### src/rtl/oflow_pe_match_ctrl.sv
// ---------------------------------------------------------------------------
// oflow_pe_match_ctrl
//
// Per-bbox control for the optical-flow processing element. For each
// bounding box it:
//   1. kicks off feature extraction (start_fe) and waits for done_fe,
//   2. streams row requests (row_req/row_sel) to the similarity-metric
//      array, one row per cycle, NUM_CH previous objects per row,
//   3. folds the returned per-channel scores into a running minimum,
//   4. reports the winning ID and score, plus a threshold match flag,
//      with a one-cycle done_pe pulse.
// A first frame, or a frame with no previous objects, skips straight to
// the result with matched=0.
//
// Ports
//   clk, reset_N        clock, asynchronous active-low reset
//   start_pe            start one bbox (ignored unless idle)
//   flush               synchronous abort back to idle
//   first_frame         no previous objects to match against
//   num_prev_objs       number of valid previous objects
//   threshold           largest score still counted as a match
//   start_fe / done_fe  feature-extraction handshake
//   row_req / row_sel   row request to the similarity-metric array
//   sm_valid            one pulse per requested row, in request order
//   sm_score / sm_id    per-channel scores and IDs (channel 0 in LSBs)
//   best_id/best_score  winning candidate, held until the next done_pe
//   matched             best_score <= threshold
//   done_pe             result-valid pulse
//   busy                controller is not idle
// ---------------------------------------------------------------------------
module oflow_pe_match_ctrl #(
    parameter int NUM_CH  = 2,
    parameter int SCORE_W = 16,
    parameter int ID_W    = 12,
    parameter int ROW_W   = 6,
    parameter int CNT_W   = 10
) (
    input  logic                        clk,
    input  logic                        reset_N,
    input  logic                        start_pe,
    input  logic                        flush,
    input  logic                        first_frame,
    input  logic [CNT_W-1:0]            num_prev_objs,
    input  logic [SCORE_W-1:0]          threshold,
    output logic                        start_fe,
    input  logic                        done_fe,
    output logic                        row_req,
    output logic [ROW_W-1:0]            row_sel,
    input  logic                        sm_valid,
    input  logic [NUM_CH*SCORE_W-1:0]   sm_score,
    input  logic [NUM_CH*ID_W-1:0]      sm_id,
    output logic [ID_W-1:0]             best_id,
    output logic [SCORE_W-1:0]          best_score,
    output logic                        matched,
    output logic                        done_pe,
    output logic                        busy
);

    // Candidate-index width: wide enough for rows*NUM_CH without wrapping.
    localparam int IDX_W = CNT_W + $clog2(NUM_CH) + 1;

    typedef enum logic [2:0] {
        ST_IDLE,
        ST_FE,
        ST_REG,
        ST_DRAIN,
        ST_DONE
    } state_t;

    state_t               state_reg, state_next;

    // Per-bbox latched parameters
    logic [CNT_W-1:0]     count_reg;
    logic                 first_frame_reg;
    logic [SCORE_W-1:0]   threshold_reg;
    logic [CNT_W-1:0]     rows_reg;

    // Progress counters
    logic [CNT_W-1:0]     req_cnt_reg;    // rows requested so far
    logic [CNT_W-1:0]     resp_cnt_reg;   // rows answered so far
    logic [IDX_W-1:0]     base_reg;       // candidate index of channel 0 of next response

    // Running minimum; kept apart from the outputs so the previous result
    // stays visible while a new bbox is being scored.
    logic [SCORE_W-1:0]   run_score_reg;
    logic [ID_W-1:0]      run_id_reg;

    // Registered outputs
    logic                 start_fe_reg, start_fe_next;
    logic                 row_req_reg, row_req_next;
    logic [ROW_W-1:0]     row_sel_reg, row_sel_next;
    logic [ID_W-1:0]      best_id_reg, best_id_next;
    logic [SCORE_W-1:0]   best_score_reg, best_score_next;
    logic                 matched_reg, matched_next;
    logic                 done_pe_reg, done_pe_next;

    logic [IDX_W-1:0]     rows_calc;
    logic                 sm_accept;
    logic                 rows_done;

    logic [SCORE_W-1:0]   ch_score [NUM_CH];
    logic [ID_W-1:0]      ch_id    [NUM_CH];
    logic [NUM_CH-1:0]    ch_live;
    logic [SCORE_W-1:0]   sel_score;
    logic [ID_W-1:0]      sel_id;

    // rows = ceil(count / NUM_CH)
    assign rows_calc = (IDX_W'(num_prev_objs) + IDX_W'(NUM_CH - 1)) / IDX_W'(NUM_CH);

    assign rows_done = (resp_cnt_reg == rows_reg);
    // Responses beyond the number of requested rows are dropped as well.
    assign sm_accept = sm_valid && !flush && !rows_done &&
                       ((state_reg == ST_REG) || (state_reg == ST_DRAIN));

    // Unpack channels; a channel past the object count (partial last row)
    // is not a candidate.
    generate
        for (genvar gi = 0; gi < NUM_CH; gi++) begin : g_ch
            assign ch_score[gi] = sm_score[gi*SCORE_W +: SCORE_W];
            assign ch_id[gi]    = sm_id[gi*ID_W +: ID_W];
            assign ch_live[gi]  = (base_reg + IDX_W'(gi)) < IDX_W'(count_reg);
        end
    endgenerate

    // Fold the row into the running minimum. Strict less-than, scanning
    // channel 0 upwards, so ties keep the lower candidate index.
    always_comb begin
        sel_score = run_score_reg;
        sel_id    = run_id_reg;
        for (int c = 0; c < NUM_CH; c++) begin
            if (ch_live[c] && (ch_score[c] < sel_score)) begin
                sel_score = ch_score[c];
                sel_id    = ch_id[c];
            end
        end
    end

    // ---------------- FSM: state register ----------------
    always_ff @(posedge clk or negedge reset_N) begin
        if (!reset_N) begin
            state_reg <= ST_IDLE;
        end else begin
            state_reg <= state_next;
        end
    end

    // ---------------- FSM: next state ----------------
    always_comb begin
        state_next = state_reg;
        if (flush) begin
            state_next = ST_IDLE;
        end else begin
            case (state_reg)
                ST_IDLE:  if (start_pe) state_next = ST_FE;
                ST_FE: begin
                    if (done_fe) begin
                        if (first_frame_reg || (count_reg == '0)) state_next = ST_DONE;
                        else                                      state_next = ST_REG;
                    end
                end
                // The request for the last row is on the outputs when
                // req_cnt reaches rows.
                ST_REG:   if (req_cnt_reg == rows_reg) state_next = ST_DRAIN;
                ST_DRAIN: if (rows_done) state_next = ST_DONE;
                ST_DONE:  state_next = ST_IDLE;
                default:  state_next = ST_IDLE;
            endcase
        end
    end

    // ---------------- FSM: output next-values ----------------
    // Outputs are computed one cycle ahead and registered, so each pulse
    // coincides with the state it belongs to.
    always_comb begin
        start_fe_next   = (state_reg == ST_IDLE) && (state_next == ST_FE);
        row_req_next    = (state_next == ST_REG);
        row_sel_next    = (row_req_next && (state_reg == ST_REG)) ? ROW_W'(req_cnt_reg) : '0;
        done_pe_next    = (state_next == ST_DONE);
        best_id_next    = best_id_reg;
        best_score_next = best_score_reg;
        matched_next    = matched_reg;
        if (state_next == ST_DONE) begin
            if (state_reg == ST_FE) begin
                // Nothing to match against.
                best_id_next    = '0;
                best_score_next = '1;
                matched_next    = 1'b0;
            end else begin
                best_id_next    = run_id_reg;
                best_score_next = run_score_reg;
                matched_next    = (run_score_reg <= threshold_reg);
            end
        end
    end

    // ---------------- Datapath and output registers ----------------
    always_ff @(posedge clk or negedge reset_N) begin
        if (!reset_N) begin
            count_reg       <= '0;
            first_frame_reg <= 1'b0;
            threshold_reg   <= '0;
            rows_reg        <= '0;
            req_cnt_reg     <= '0;
            resp_cnt_reg    <= '0;
            base_reg        <= '0;
            run_score_reg   <= '0;
            run_id_reg      <= '0;
            start_fe_reg    <= 1'b0;
            row_req_reg     <= 1'b0;
            row_sel_reg     <= '0;
            best_id_reg     <= '0;
            best_score_reg  <= '0;
            matched_reg     <= 1'b0;
            done_pe_reg     <= 1'b0;
        end else begin
            start_fe_reg    <= start_fe_next;
            row_req_reg     <= row_req_next;
            row_sel_reg     <= row_sel_next;
            best_id_reg     <= best_id_next;
            best_score_reg  <= best_score_next;
            matched_reg     <= matched_next;
            done_pe_reg     <= done_pe_next;

            if ((state_reg == ST_IDLE) && (state_next == ST_FE)) begin
                count_reg       <= num_prev_objs;
                first_frame_reg <= first_frame;
                threshold_reg   <= threshold;
                rows_reg        <= rows_calc[CNT_W-1:0];
            end

            if ((state_reg == ST_FE) && (state_next == ST_REG)) begin
                // Row 0 goes out on entry, so one request is already issued.
                req_cnt_reg   <= CNT_W'(1);
                resp_cnt_reg  <= '0;
                base_reg      <= '0;
                run_score_reg <= '1;
                run_id_reg    <= '0;
            end else if ((state_reg == ST_REG) && (state_next == ST_REG)) begin
                req_cnt_reg <= req_cnt_reg + CNT_W'(1);
            end else if (state_next == ST_IDLE) begin
                req_cnt_reg  <= '0;
                resp_cnt_reg <= '0;
                base_reg     <= '0;
            end

            if (sm_accept) begin
                resp_cnt_reg  <= resp_cnt_reg + CNT_W'(1);
                base_reg      <= base_reg + IDX_W'(NUM_CH);
                run_score_reg <= sel_score;
                run_id_reg    <= sel_id;
            end
        end
    end

    assign start_fe   = start_fe_reg;
    assign row_req    = row_req_reg;
    assign row_sel    = row_sel_reg;
    assign best_id    = best_id_reg;
    assign best_score = best_score_reg;
    assign matched    = matched_reg;
    assign done_pe    = done_pe_reg;
    assign busy       = (state_reg != ST_IDLE);

endmodule
### config.mk
export PLATFORM = asap7
export DESIGN_NAME = oflow_pe_match_ctrl
export DESIGN_NICKNAME = d
export VERILOG_FILES = /design/src/rtl/oflow_pe_match_ctrl.sv
export SDC_FILE = /design/constraint.sdc
export NUM_CORES = 1
export LEC_CHECK = 0
export BUFFER_PORTS_ARGS = -buffer_cell BUFx2_ASAP7_75t_R
export CAP_MARGIN = 20
export CORE_MARGIN = 1
export CORE_UTILIZATION = 45
export CORNER = TC
export CTS_CLUSTER_DIAMETER = 10
export DETAILED_ROUTE_END_ITERATION = 7
export PLACE_DENSITY_LB_ADDON = 0.12
export SETUP_SLACK_MARGIN = 40.0
export SYNTH_ARGS = -nofsm -noshare
export SYNTH_HDL_FRONTEND = slang
export SYNTH_SLANG_ARGS = --single-unit
### constraint.sdc
# times in ps, capacitances in fF
create_clock -name clk -period 500 [get_ports clk]
set_clock_uncertainty 15 [all_clocks]
set_input_delay 100 -clock clk [delete_from_list [all_inputs] [get_ports clk]]
set_output_delay 100 -clock clk [all_outputs]
set_load 1 [all_outputs]
# Word level (Yosys, flattened, before mapping)
# Index checks and enable logic that the tools add are counted.
[totals]
word_cells = 87
ff_bits = 138
inputBits = 89
output_inout_bits = 39
[op_classes]
n_mux = 29
n_reduce_logical = 21
order_cmp = 5
addsub = 5
n_eq_ne = 10
[ops]
columns = ["operator", "count"]
rows = [
  ["2-to-1 mux 12 bit", 9],
  ["2-to-1 mux 16 bit", 5],
  ["2-to-1 mux 10 bit", 6],
  ["less-than comparator 16 bit", 2],
  ["less-than comparator 12 x 10 -> 1 bit", 2],
  ["adder 10 x 1 -> 10 bit (second input constant)", 2],
  ["equality test 10 bit", 2],
  ["2-to-1 mux 3 bit", 6],
  ["<= comparator 16 bit", 1],
  ["adder 12 x 1 -> 12 bit (second input constant)", 1],
  ["adder 12 x 2 -> 12 bit (second input constant)", 1],
  ["one-hot mux 3 bit (4 select lines)", 1],
  ["adder 10 x 1 -> 11 bit (second input constant)", 1],
  ["zero test 10 bit", 1],
  ["equality test 3 x 2 -> 1 bit (second input constant)", 3],
  ["nonzero test 3 bit", 3],
  ["logical AND 1 bit", 8],
  ["equality test 3 x 1 -> 1 bit (second input constant)", 2],
  ["zero test 3 bit", 2],
  ["2-to-1 mux 6 bit", 1],
  ["AND reduction 2 bit", 2],
  ["equality test 3 bit (second input constant)", 1],
  ["inequality test 3 x 1 -> 1 bit (second input constant)", 1],
  ["inequality test 3 x 2 -> 1 bit (second input constant)", 1],
  ["4 further kinds", 6],
]

# Depth between registers and ports, before layout
# Gate-level depths: netlist of the first run.
[depth]
word_depth = 11
mapped_depth = 16
depth_no_buf = 13

# Least setup slack after synthesis of the first run
# Ideal clock, no wire load.
[synth_timing]
kind = "input port to flip-flop"
startpoint = "input port sm_score[13]"
endpoint = "register run_score_reg[6]"
path_slack_ps = -50.4
required_ps = 456.6
stages = 15
setup_time_ps = 28.4
t_arrival_ps = 507.1
n_path_buf = 3
cell_sequence = "OR2x2 > AND5x2 > OA211x2 > AO32x1 > BUFx3 > OR3x1 > OA211x2 > MAJx2 > AO221x1 > AO211x2 > AO21x2 > BUFx6f > BUFx12f > AND3x1 > AOI211x1"
[synth_between]
elab_chain_len = 7
[synth_lines]
columns = ["element", "line", "text"]
rows = [
  ["start: declaration", "50", "input logic [NUM_CH*SCORE_W-1:0] sm_score,"],
  ["less-than comparator 16 bit", "131", "if (ch_live[c] && (ch_score[c] < sel_score)) begin"],
  ["logical AND 1 bit", "131", ""],
  ["2-to-1 mux 16 bit *", "131", ""],
  ["less-than comparator 16 bit", "131", ""],
  ["logical AND 1 bit", "131", ""],
  ["2-to-1 mux 16 bit *", "131", ""],
  ["2-to-1 mux 16 bit *", "246", "if (sm_accept) begin"],
  ["end signal: assignment", "249", "run_score_reg <= sel_score;"],
  ["end: declaration", "85", "logic [SCORE_W-1:0] run_score_reg;"],
]
# Mark *: on every way between the ends. The rest lies on a longest branch, timed or not.
# A chain may end at the register's enable or synchronous reset.

# Worst setup path after layout of the first run
[layout_timing]
startpoint = "register run_score_reg[11]"
endpoint = "register run_score_reg[12]"
[layout_between]
elab_chain_len = 7
[layout_lines]
columns = ["element", "line"]
rows = [
  ["less-than comparator 16 bit", "131"],
  ["logical AND 1 bit", "131"],
  ["2-to-1 mux 16 bit *", "131"],
  ["less-than comparator 16 bit", "131"],
  ["logical AND 1 bit", "131"],
  ["2-to-1 mux 16 bit *", "131"],
  ["2-to-1 mux 16 bit *", "246"],
]
# Marks and branches as above.

==> metrics.md, run 1 <==
| Metric | Value |
|---|---|
| P&R area growth vs syn | 25.6% |
| Tcrit/Tclk final | 1.08 |
| GRT overflow | 0 |
| Post-synth ARST share | 1.00 |
| Die ar. | 360 µm² |
| Worst Path Required | 561 ps |
| Post-Route WL | 3060 µm |
| Total number of vias | 10.2k |
| RSZ-0062 raised after global routing | true |
| VDD IR max | 3330 µV |
| Max cap viols | 0 |
| Largest net degree at the start of global routing | 64 |
| First-pass GRT wire length | 4730 µm |
| Core Box Area | 283 µm² |
| Worst-path clk slew | 18 ps |
| FF-to-FF path depth | 13 |
| Cell count after synthesis | 945 |
| Crit path time final | 541 ps |
| Setup crit end kind | flop |
| Vias in the first global route | 9272 |
| Routed len/inst | 2.10 µm |
| Final setup vio count | 28 |
| Slew margin rel. | 0.466 |
| Port bufs | 127 |
| Pwr/cell area | 11200 mW/mm² |
| Most frequent cells in the layout | DFFASRHQNx1, TIEHIx1, BUFx3, BUFx2, INVx1 |
| Arrival time worst endpoint | 602 ps |
| Failing checks | negative setup slack |
| H-tree depth | 4 |
| Sequential share of the synthesized area | 0.398 |
| Num CTS Buffers | 17 |
| Initial Util | 0.458 |
| Final ANT Viol Nets | 0 |
| Status | finished with violations |
| Critical R2R Launch | run_score_reg[11]$_DFFE_PN0P_ |
| CTS Buffer Depth | 2 |
| Height of the die | 19.0 µm |
| Crit-path max FO | 10 |
| Hold_sp | threshold[7] |
| FMAX | 1.85 GHz |
| Drt via density | 7.02 |
| Share of layout cells above drive strength 1 | 0.377 |
| Placed cells | 1409 |
| Die W | 19.0 µm |
| TritonCTS clock tree | built |
| Final Util | 0.575 |
| Routability cong. | 0.607 |
| Final cell count without fillers | 1454 |
| Final hold violations | 0 |
| Critical R2R Capture | run_score_reg[12]$_DFFE_PN0P_ |
| Fin. max-slew vios | 0 |
| Syn. warnings | 1 |
| Hold Crit Class | input port to flop |
| WS Path Type | flop to flop |
| First DRT Iteration DRCs | 283 |
| Tightest Pin Transition | 171 ps |
| Total GRT Usage | 0.103 |
| Post-DP HPWL | 2350 µm |
| Top Ports | 128 |
| Number of synthesized register bits | 136 |
| Rows | 62 |
| Clk root buf | BUFx4 |
| # diodes | 0 |
| 1st-pass router iterations | 4 |
| Drc violations | 0 |
| Clock tree sinks | 136 |
| Worst setup margin | -40.5 ps |
| Skew-Pair Late Insertion Delay | 86 ps |
| Hold Path End | threshold_reg[7]$_DFFE_PN0P_ |
| Worst hold slack | 18.0 ps |
| Startpoint types | flop |
| Post-synthesis average cell area | 0.137 µm² |
| Layout Nets | 1410 |
| Leakage power | 123 nW |
| Register-to-register setup slack | -41 ps |
| Yosys cell types | 46 |
| Design Power | 1.82 mW |
| CTS Hold Bufs | 0 |
| Min-Delay Path Depth | 2 |
| Area of the mapped netlist | 130 µm² |
| Synth Flop Type | DFFASRHQNx1 |
## synth_stat cells, drive strengths merged (4+ instances only)
| cell | count | area share |
|---|---|---|
| AOI22 | 4 | 0.0045 |
| AOI21 | 11 | 0.0099 |
| AO221 | 16 | 0.018 |
| AO21 | 74 | 0.050 |
| OAI21 | 43 | 0.039 |
| AO32 | 4 | 0.0036 |
| INV | 124 | 0.042 |
| AND2 | 24 | 0.017 |
| AND5 | 6 | 0.0081 |
| AND3 | 68 | 0.046 |
| OA211 | 17 | 0.015 |
| NAND2 | 39 | 0.026 |
| DFFASRHQN | 136 | 0.40 |
| AO22 | 12 | 0.012 |
| OR2 | 22 | 0.015 |
| AOI221 | 7 | 0.011 |
| MAJ | 14 | 0.014 |
| AND4 | 12 | 0.0095 |
| OA21 | 50 | 0.039 |
| XNOR2 | 23 | 0.028 |
| OR4 | 14 | 0.011 |
| OR3 | 75 | 0.051 |
| NOR2 | 51 | 0.035 |
| XOR2 | 25 | 0.031 |
| BUF | 49 | 0.034 |
## through the flow
stage | TNS (ps) | worst slack, ps | instance area, µm²
floorplan | -1030 | -45.7 | 136
global placement | -2038 | -77.0 | 156
detailed placement | -2108 | -81.8 | 156
CTS | -818 | -35.6 | 161
global route | -1253 | -49.9 | 163
finish | -955 | -40.5 | 163
## how the worst max path moves through the flow
| stage | cells after the start | start | slack [ps] | end |
|---|---|---|---|---|
| floorplan | 15 | sm_score[14] | -46 | run_score_reg[10]$_DFFE_PN0P_ |
| global placement | 14 | sm_score[10] | -77 | run_score_reg[12]$_DFFE_PN0P_ |
| detailed placement | 14 | sm_score[11] | -82 | run_id_reg[4]$_DFFE_PN0P_ |
| CTS | 13 | run_score_reg[10]$_DFFE_PN0P_ | -36 | run_score_reg[5]$_DFFE_PN0P_ |
| global route | 14 | run_score_reg[12]$_DFFE_PN0P_ | -50 | run_id_reg[4]$_DFFE_PN0P_ |
| finish | 13 | run_score_reg[11]$_DFFE_PN0P_ | -41 | run_score_reg[12]$_DFFE_PN0P_ |
## cell type report
| type | count | area, µm² |
|---|---|---|
| Fill cell | 1574 | 120 |
| Timing Repair Buffer | 269 | 22.4 |
| Tap cell | 124 | 3.62 |
| Sequential cell | 136 | 51.6 |
| Multi-Input combinational cell | 637 | 69.0 |
| Tie cell | 136 | 5.95 |
| Clock buffer | 19 | 3.78 |
| Clock inverter | 9 | 1.05 |
| Inverter | 124 | 5.44 |
## layer usage
metal | track usage | up-vias | routed length, µm
M1 | - | 3897 | -
M2 | 0.242 | 5662 | 1190
M3 | 0.209 | 557 | 1520
M4 | 0.0229 | 94 | 245
M5 | 0.0284 | 0 | 104
M6 | 0 | 0 | 0
M7 | 0 | - | 0
## what timing repair did
action | CTS | global route
pin swaps | 7 | 15
gates resized for setup | 4 | 9
setup endpoints to repair | 47 | 42
gates cloned | 0 | 2
setup buffers | 3 | 12
## cells by family (layout without fill, tap and decap cells)
group	count (synthesis)	in the layout	share of synthesized area
AND/OR/NAND/NOR	317	319	0.225
other	1	136	0.000338
XOR/XNOR	48	48	0.0595
buffers and inverters	173	421	0.0755
AO/OA/AOI/OAI	256	256	0.228
flip-flops	136	136	0.398
adder cells (fa/ha/maj)	14	14	0.0142
## power by group
part	leakage, nW	switching [mW]	internal, mW
Sequential	22.5	0.0866	0.419
Clock	6.66	0.138	0.166
Combinational	94.1	0.459	0.550
## critical path, cell delays in order, from the launching register on
cell,delay [ps]
DFFASRHQNx1,73
XOR2x2,37
AND5x1,31
OA211x2,41
AO32x2,47
OR3x1,34
OA211x2,38
MAJx2,26
AO221x1,31
AO211x2,28
AO21x2,35
BUFx6f,25
OR3x1,30
OA211x2,36
Note: power is estimated with default switching activity, not from simulation.
==> run 2: changes to the inputs <==
--- a/config.mk
+++ b/config.mk
@@ -8,4 +8,5 @@
 export BUFFER_PORTS_ARGS = -buffer_cell BUFx2_ASAP7_75t_R
 export CAP_MARGIN = 20
+export CORE_ASPECT_RATIO = 0.9
 export CORE_MARGIN = 1
 export CORE_UTILIZATION = 45
--- a/constraint.sdc
+++ b/constraint.sdc
@@ -4,3 +4,3 @@
 set_input_delay 100 -clock clk [delete_from_list [all_inputs] [get_ports clk]]
 set_output_delay 100 -clock clk [all_outputs]
-set_load 1 [all_outputs]
+set_load 2 [all_outputs]
==> metrics.md, run 2 (same netlist as run 1, synthesis figures left out) <==
| Metric | Value |
|---|---|
| Status | finished with violations |
| Failing checks | negative setup slack |
| # diodes | 0 (unchanged) |
| Num CTS Buffers | 17 (unchanged) |
| Worst setup margin | -51.0 ps (-10.4 ps) |
| P&R area growth vs syn | 27.0% |
| Setup TNS | -1116 ps (-162 ps) |
| First DRT Iteration DRCs | 323 (+14%) |
| Arrival time worst endpoint | 613 ps (+11 ps) |
| Clk root buf | BUFx4 |
| Tcrit/Tclk final | 1.10 (+0.0208) |
| Leakage power | 128 nW (+3.7%) |
| Post-Route WL | 3210 µm (+5.1%) |
| Crit-path max FO | 8 (-2) |
| Die W | 19.9 µm (+4.8%) |
| Worst Path Required | 562 ps (about the same) |
| Rows | 59 (-4.8%) |
| Routability cong. | 0.586 (-3.4%) |
| Final Util | 0.580 (+0.00432) |
| FMAX | 1.82 GHz (-1.9%) |
| Worst-path clk slew | 17 ps (about the same) |
| Max stage delay on crit path | 70 ps (-3 ps) |
| Slew margin rel. | 0.508 (+0.0420) |
| Port bufs | 127 (unchanged) |
| Top delay family on crit path | compound AO/OA/AOI/OAI gates |
| RSZ-0062 raised after global routing | true |
| Drc violations | 0 (unchanged) |
| Die ar. | 360 µm² (about the same) |
| Vias in the first global route | 9441 (+1.8%) |
| Pwr/cell area | 11300 mW/mm² (+1.1%) |
| Final setup vio count | 29 (+3.6%) |
| Total number of vias | 10.4k (+2.1%) |
| Startpoint types | flop |
| Setup crit end kind | flop |
| Initial Util | 0.456 (-0.00151) |
| Height of the die | 18.1 µm (-4.6%) |
| Largest net degree at the start of global routing | 57 (-11%) |
| 1st-pass router iterations | 4 (unchanged) |
| Final hold violations | 0 (unchanged) |
| Top Ports | 128 (unchanged) |
| Commonest non-fill, non-tap cell in the layout | BUFx3 |
| VDD IR max | 3850 µV (+16%) |
| WS Path Type | flop to flop |
| Final ANT Viol Nets | 0 (unchanged) |
| Cell Chain, Critical Path | OA211x2, AO21x1, OA21x2, OR5x2, OR3x1, OA211x2, MAJx2, AO221x1, AO211x2, AO21x2, BUFx6f, OR3x1, OA211x2 |
| Crit path time final | 551 ps (+10.4 ps) |
| Share of layout cells above drive strength 1 | 0.387 (+0.00951) |
| Skew-Pair Late Insertion Delay | 86 ps (about the same) |
| H-tree depth | 4 (unchanged) |
| Layout Nets | 1425 (+1.1%) |
| CP most frequent cell | OA211x2 |
| Slowest-stage cell, CP | DFFASRHQNx1 |
| Critical R2R Launch | run_score_reg[10]$_DFFE_PN0P_ |
| CTS Buffer Depth | 2 (unchanged) |
| GRT overflow | 0 (unchanged) |
| Most frequent cells in the layout | BUFx3, DFFASRHQNx1, TIEHIx1, BUFx2, INVx1 |
| Clock tree sinks | 136 (unchanged) |
| Buffers plus inverters on the worst setup path | 1 (unchanged) |
| Drt via density | 7.11 (+1.2%) |
| Max cap viols | 0 (unchanged) |
| Register-to-register setup slack | -51 ps (-10 ps) |
| Tightest Pin Transition | 157 ps (-13.5 ps) |
| FF-to-FF path depth | 13 (unchanged) |
| Core Box Area | 284 µm² (+0.33%) |
| Worst hold slack | 17.0 ps (-1.04 ps) |
| Hold Crit Class | input port to async pin |
| TritonCTS clock tree | built |
| First-pass GRT wire length | 4890 µm (+3.3%) |
| Fin. max-slew vios | 0 (unchanged) |
| Routed len/inst | 2.19 µm (+4.2%) |
| Total GRT Usage | 0.108 (+0.00542) |
| Post-DP HPWL | 2400 µm (+2.2%) |
| Critical R2R Capture | run_score_reg[3]$_DFFE_PN0P_ |
| Fill count | 1633 (+3.7%) |
## run 2: changes by cell type in the layout (fill, tap and decap cells not counted), moves of 2 or more
cell | previous run | this run
AND3x1 | 68 | 66
INVx4 | 2 | 6
AND5x1 | 3 | 5
BUFx6f | 11 | 13
BUFx3 | 130 | 138
## run 2: worst reg2reg max path: stages, from the launching register on
cell and delay, ps:
DFFASRHQNx1 70, OA211x2 47, AO21x1 28, OA21x2 27, OR5x2 61, OR3x1 38, OA211x2 38, MAJx2 26
AO221x1 31, AO211x2 28, AO21x2 40, BUFx6f 29, OR3x1 29, OA211x2 36
## run 2: worst max-delay path by stage
stage | start | end | slack (ps) | depth (start not counted)
2_1_floorplan | sm_score[14] | run_score_reg[10]$_DFFE_PN0P_ | -46 | 15
3_3_place_gp | sm_score[14] | run_id_reg[2]$_DFFE_PN0P_ | -78 | 13
3_5_place_dp | sm_score[14] | run_id_reg[2]$_DFFE_PN0P_ | -86 | 13
4_1_cts | run_score_reg[10]$_DFFE_PN0P_ | run_score_reg[3]$_DFFE_PN0P_ | -42 | 13
5_1_grt | base_reg[8]$_DFFE_PN0P_ | run_score_reg[3]$_DFFE_PN0P_ | -58 | 16
6_report | run_score_reg[10]$_DFFE_PN0P_ | run_score_reg[3]$_DFFE_PN0P_ | -51 | 13
## run 2: layout make-up
class,count,area (µm²),area share
Tap cell,118,3.44,0.0209
Timing Repair Buffer,281,23.9,0.145
Tie cell,136,5.95,0.0362
Clock inverter,13,1.18,0.00718
Sequential cell,136,51.6,0.313
Inverter,124,5.45,0.0331
Multi-Input combinational cell,640,69.4,0.422
Clock buffer,19,3.65,0.0222
## run 2: routing by layer
metal  track usage  vias up  wire length, µm
M7               0        -                0
M6               0        0                0
M5          0.0253        0               98
M4          0.0236       96              292
M3           0.218      614             1560
M2           0.264     5776             1270
M1               -     3939                -
## run 2: what timing repair did
item	4_1_cts	5_1_grt
setup buffers	7	11
hold buffers	0	0
endpoints found under the setup margin	47	64
pin swaps	18	33
gates resized for setup	10	13
gates cloned	3	2
## run 2: where the power goes
part	internal, mW	switching, mW
clock network	0.163	0.147
registers	0.419	0.0868
logic	0.560	0.483
total	1.14	0.716
## run 2: metrics by stage
| step | setup WS, ps | cells | instance area, µm² | power, mW |
|---|---|---|---|---|
| floorplan | -45.7 | 1080 | 136 | 1.24 |
| global placement | -77.9 | 1412 | 157 | 1.51 |
| detailed placement | -85.6 | 1412 | 157 | 1.51 |
| CTS | -41.5 | 1454 | 163 | 1.84 |
| global route | -57.6 | 1467 | 165 | 1.92 |
| finish | -51.0 | 1467 | 165 | 1.86 |
==> run 3: changes to the inputs <==
==> constraint.sdc (replaced) <==
# times in ps, capacitances in fF
create_clock -name clk -period 500 [get_ports clk]
set_clock_uncertainty 15 [all_clocks]
set_input_delay 25 -clock clk [delete_from_list [all_inputs] [get_ports clk]]
set_output_delay 25 -clock clk [all_outputs]
set_load 2 [all_outputs]
==> metrics.md, run 3 (same netlist as run 1, synthesis figures left out) <==
| Metric | Value |
|---|---|
| Grt M2 use | 0.268 (+0.00434) |
| RSZ-0062 raised after global routing | true |
| Drt via density | 6.75 (-5.0%) |
| Total GRT Usage | 0.113 (+0.00507) |
| TritonCTS clock tree | built |
| First-pass GRT wire length | 5180 µm (+5.9%) |
| M4 usage | 0.0238 (+0.000220) |
| 1st-pass router iterations | 4 (unchanged) |
| WS Path Type | flop to flop |
| Most frequent cells in the layout | BUFx2, DFFASRHQNx1, TIEHIx1, BUFx3, INVx1 |
| Worst Path Required | 561 ps (about the same) |
| Total number of vias | 11.3k (+8.3%) |
| Die ar. | 360 µm² (unchanged) |
| Height of the die | 18.1 µm (unchanged) |
| Drc violations | 0 (unchanged) |
| Largest net degree at the start of global routing | 87 (+53%) |
| Slew margin rel. | 0.240 (-0.268) |
| VDD IR max | 3330 µV (-13%) |
| Commonest non-fill, non-tap cell in the layout | BUFx2 |
| P&R area growth vs syn | 38.9% |
| Routability cong. | 0.578 (-1.3%) |
| Post-Route WL | 3340 µm (+3.8%) |
| Setup crit end kind | flop |
| Final Util | 0.634 (+0.0546) |
| Initial Util | 0.456 (unchanged) |
| CP most frequent cell | OA211x2 |
| Max stage delay on crit path | 67 ps (-3 ps) |
| Final hold violations | 17 (+17) |
| Layout Nets | 1631 (+14%) |
| Pwr/cell area | 10700 mW/mm² (-5.7%) |
| Num CTS Buffers | 17 (unchanged) |
| Routed len/inst | 2.00 µm (-8.9%) |
| Crit path time final | 540 ps (-10.8 ps) |
| Critical R2R Launch | run_score_reg[10]$_DFFE_PN0P_ |
| Leakage power | 143 nW (+12%) |
| FF-to-FF path depth | 13 (unchanged) |
| Crit-path max FO | 9 (+1) |
| # diodes | 0 (unchanged) |
| M3 usage | 0.236 (+0.0187) |
| Worst hold slack | -4.52 ps (-21.5 ps) |
| Skew-Pair Late Insertion Delay | 85 ps (about the same) |
| Slowest-stage cell, CP | DFFASRHQNx1 |
| Most used routing layer | M2 |
| Tightest Pin Transition | 243 ps (+85.8 ps) |
| Tcrit/Tclk final | 1.08 (-0.0216) |
| Status | finished with violations |
| Top Ports | 128 (unchanged) |
| FMAX | 1.85 GHz (+2.0%) |
| H-tree depth | 4 (unchanged) |
| Rows | 59 (unchanged) |
| Port bufs | 127 (unchanged) |
| Clk root buf | BUFx4 |
| Final ANT Viol Nets | 0 (unchanged) |
| First DRT Iteration DRCs | 231 (-28%) |
| Share of layout cells above drive strength 1 | 0.470 (+0.0828) |
| Cell Chain, Critical Path | OA211x2, AO21x1, OA21x2, OR5x1, OR3x1, OA211x2, MAJx2, AO221x1, AO211x2, AO21x2, BUFx6f, OR3x1, OA211x2 |
| Arrival time worst endpoint | 601 ps (-12 ps) |
| Worst-path clk slew | 17 ps (about the same) |
| Clock tree sinks | 136 (unchanged) |
| Core Box Area | 284 µm² (unchanged) |
| Post-DP HPWL | 2370 µm (-1.2%) |
| GRT overflow | 0 (unchanged) |
| Worst setup margin | -40.1 ps (+10.8 ps) |
| CTS Buffer Depth | 2 (unchanged) |
| Register-to-register setup slack | -40 ps (+11 ps) |
| Critical R2R Capture | run_score_reg[3]$_DFFE_PN0P_ |
| Vias in the first global route | 10.4k (+10%) |
| Final setup vio count | 29 (unchanged) |
| Max cap viols | 0 (unchanged) |
| Setup TNS | -922 ps (+194 ps) |
| Failing checks | negative hold slack, negative setup slack |
| Die W | 19.9 µm (unchanged) |
| Startpoint types | flop |
| Fin. max-slew vios | 0 (unchanged) |
| Hold Crit Class | input port to async pin |
[run 3: changes by cell type in the layout (fill, tap and decap cells not counted), sizes merged]
cell	delta
AND2	-1
AO21	-1
AND5	-1
INV	-6
BUF	+214
[run 3: stage by stage]
step                      setup slack, ps  cells  hold WS (ps)  total power [mW]  area, µm²
after floorplan                     -29.8   1080         -11.2              1.24        136
after global placement              -34.0   1396          34.6              1.50        155
after detailed placement            -38.5   1396          35.0              1.50        155
after CTS                           -36.0   1661        0.0906              1.90        178
after global routing                -52.6   1672         0.873              1.98        180
final                               -40.1   1672         -4.52              1.92        180
[run 3: layout make-up]
type,count,area (µm²)
Tie cell,136,5.95
Clock inverter,7,0.627
Fill cell,1542,104
Sequential cell,136,51.6
Timing Repair Buffer,490,38.9
Tap cell,118,3.44
Inverter,124,5.45
Clock buffer,24,4.77
Multi-Input combinational cell,637,69.3
[run 3: power breakdown]
group | leakage (nW) | total (mW) | switching (mW) | internal [mW]
registers | 22.5 | 0.505 | 0.0855 | 0.420
clock network | 7.85 | 0.341 | 0.137 | 0.203
logic | 112 | 1.07 | 0.487 | 0.585
total | 143 | 1.92 | 0.710 | 1.21
[run 3: worst max-delay path by stage]
stage,endpoint,cells past startpoint,start
floorplan,run_score_reg[10]$_DFFE_PN0P_,15,run_score_reg[14]$_DFFE_PN0P_
global placement,run_score_reg[3]$_DFFE_PN0P_,13,run_score_reg[12]$_DFFE_PN0P_
detailed placement,run_score_reg[3]$_DFFE_PN0P_,13,run_score_reg[12]$_DFFE_PN0P_
CTS,run_score_reg[3]$_DFFE_PN0P_,13,run_score_reg[10]$_DFFE_PN0P_
global route,run_id_reg[2]$_DFFE_PN0P_,14,base_reg[8]$_DFFE_PN0P_
finish,run_score_reg[3]$_DFFE_PN0P_,13,run_score_reg[10]$_DFFE_PN0P_
[run 3: timing repair]
action	in CTS	in global routing
gates resized for setup	15	13
pin swaps	31	17
setup buffers	14	7
setup endpoints to repair	57	65
hold buffers	218	4
hold endpoints to repair	119	4
gates cloned	2	0
[run 3: critical path, delay by kind of cell, from the launching register on]
kind            cells  cell delay (ps)
buf+inv             1               25
flops               1               67
simple gates        3              124
fa+ha+maj           1               27
compound gates      8              268
[run 3: per-layer routing]
layer / wire, µm / vias to the layer above
M2: 1300 / 6197
M3: 1650 / 661
M4: 300 / 90
M7: 0 / -
M5: 86 / 0
M1: - / 4341
M6: 0 / 0
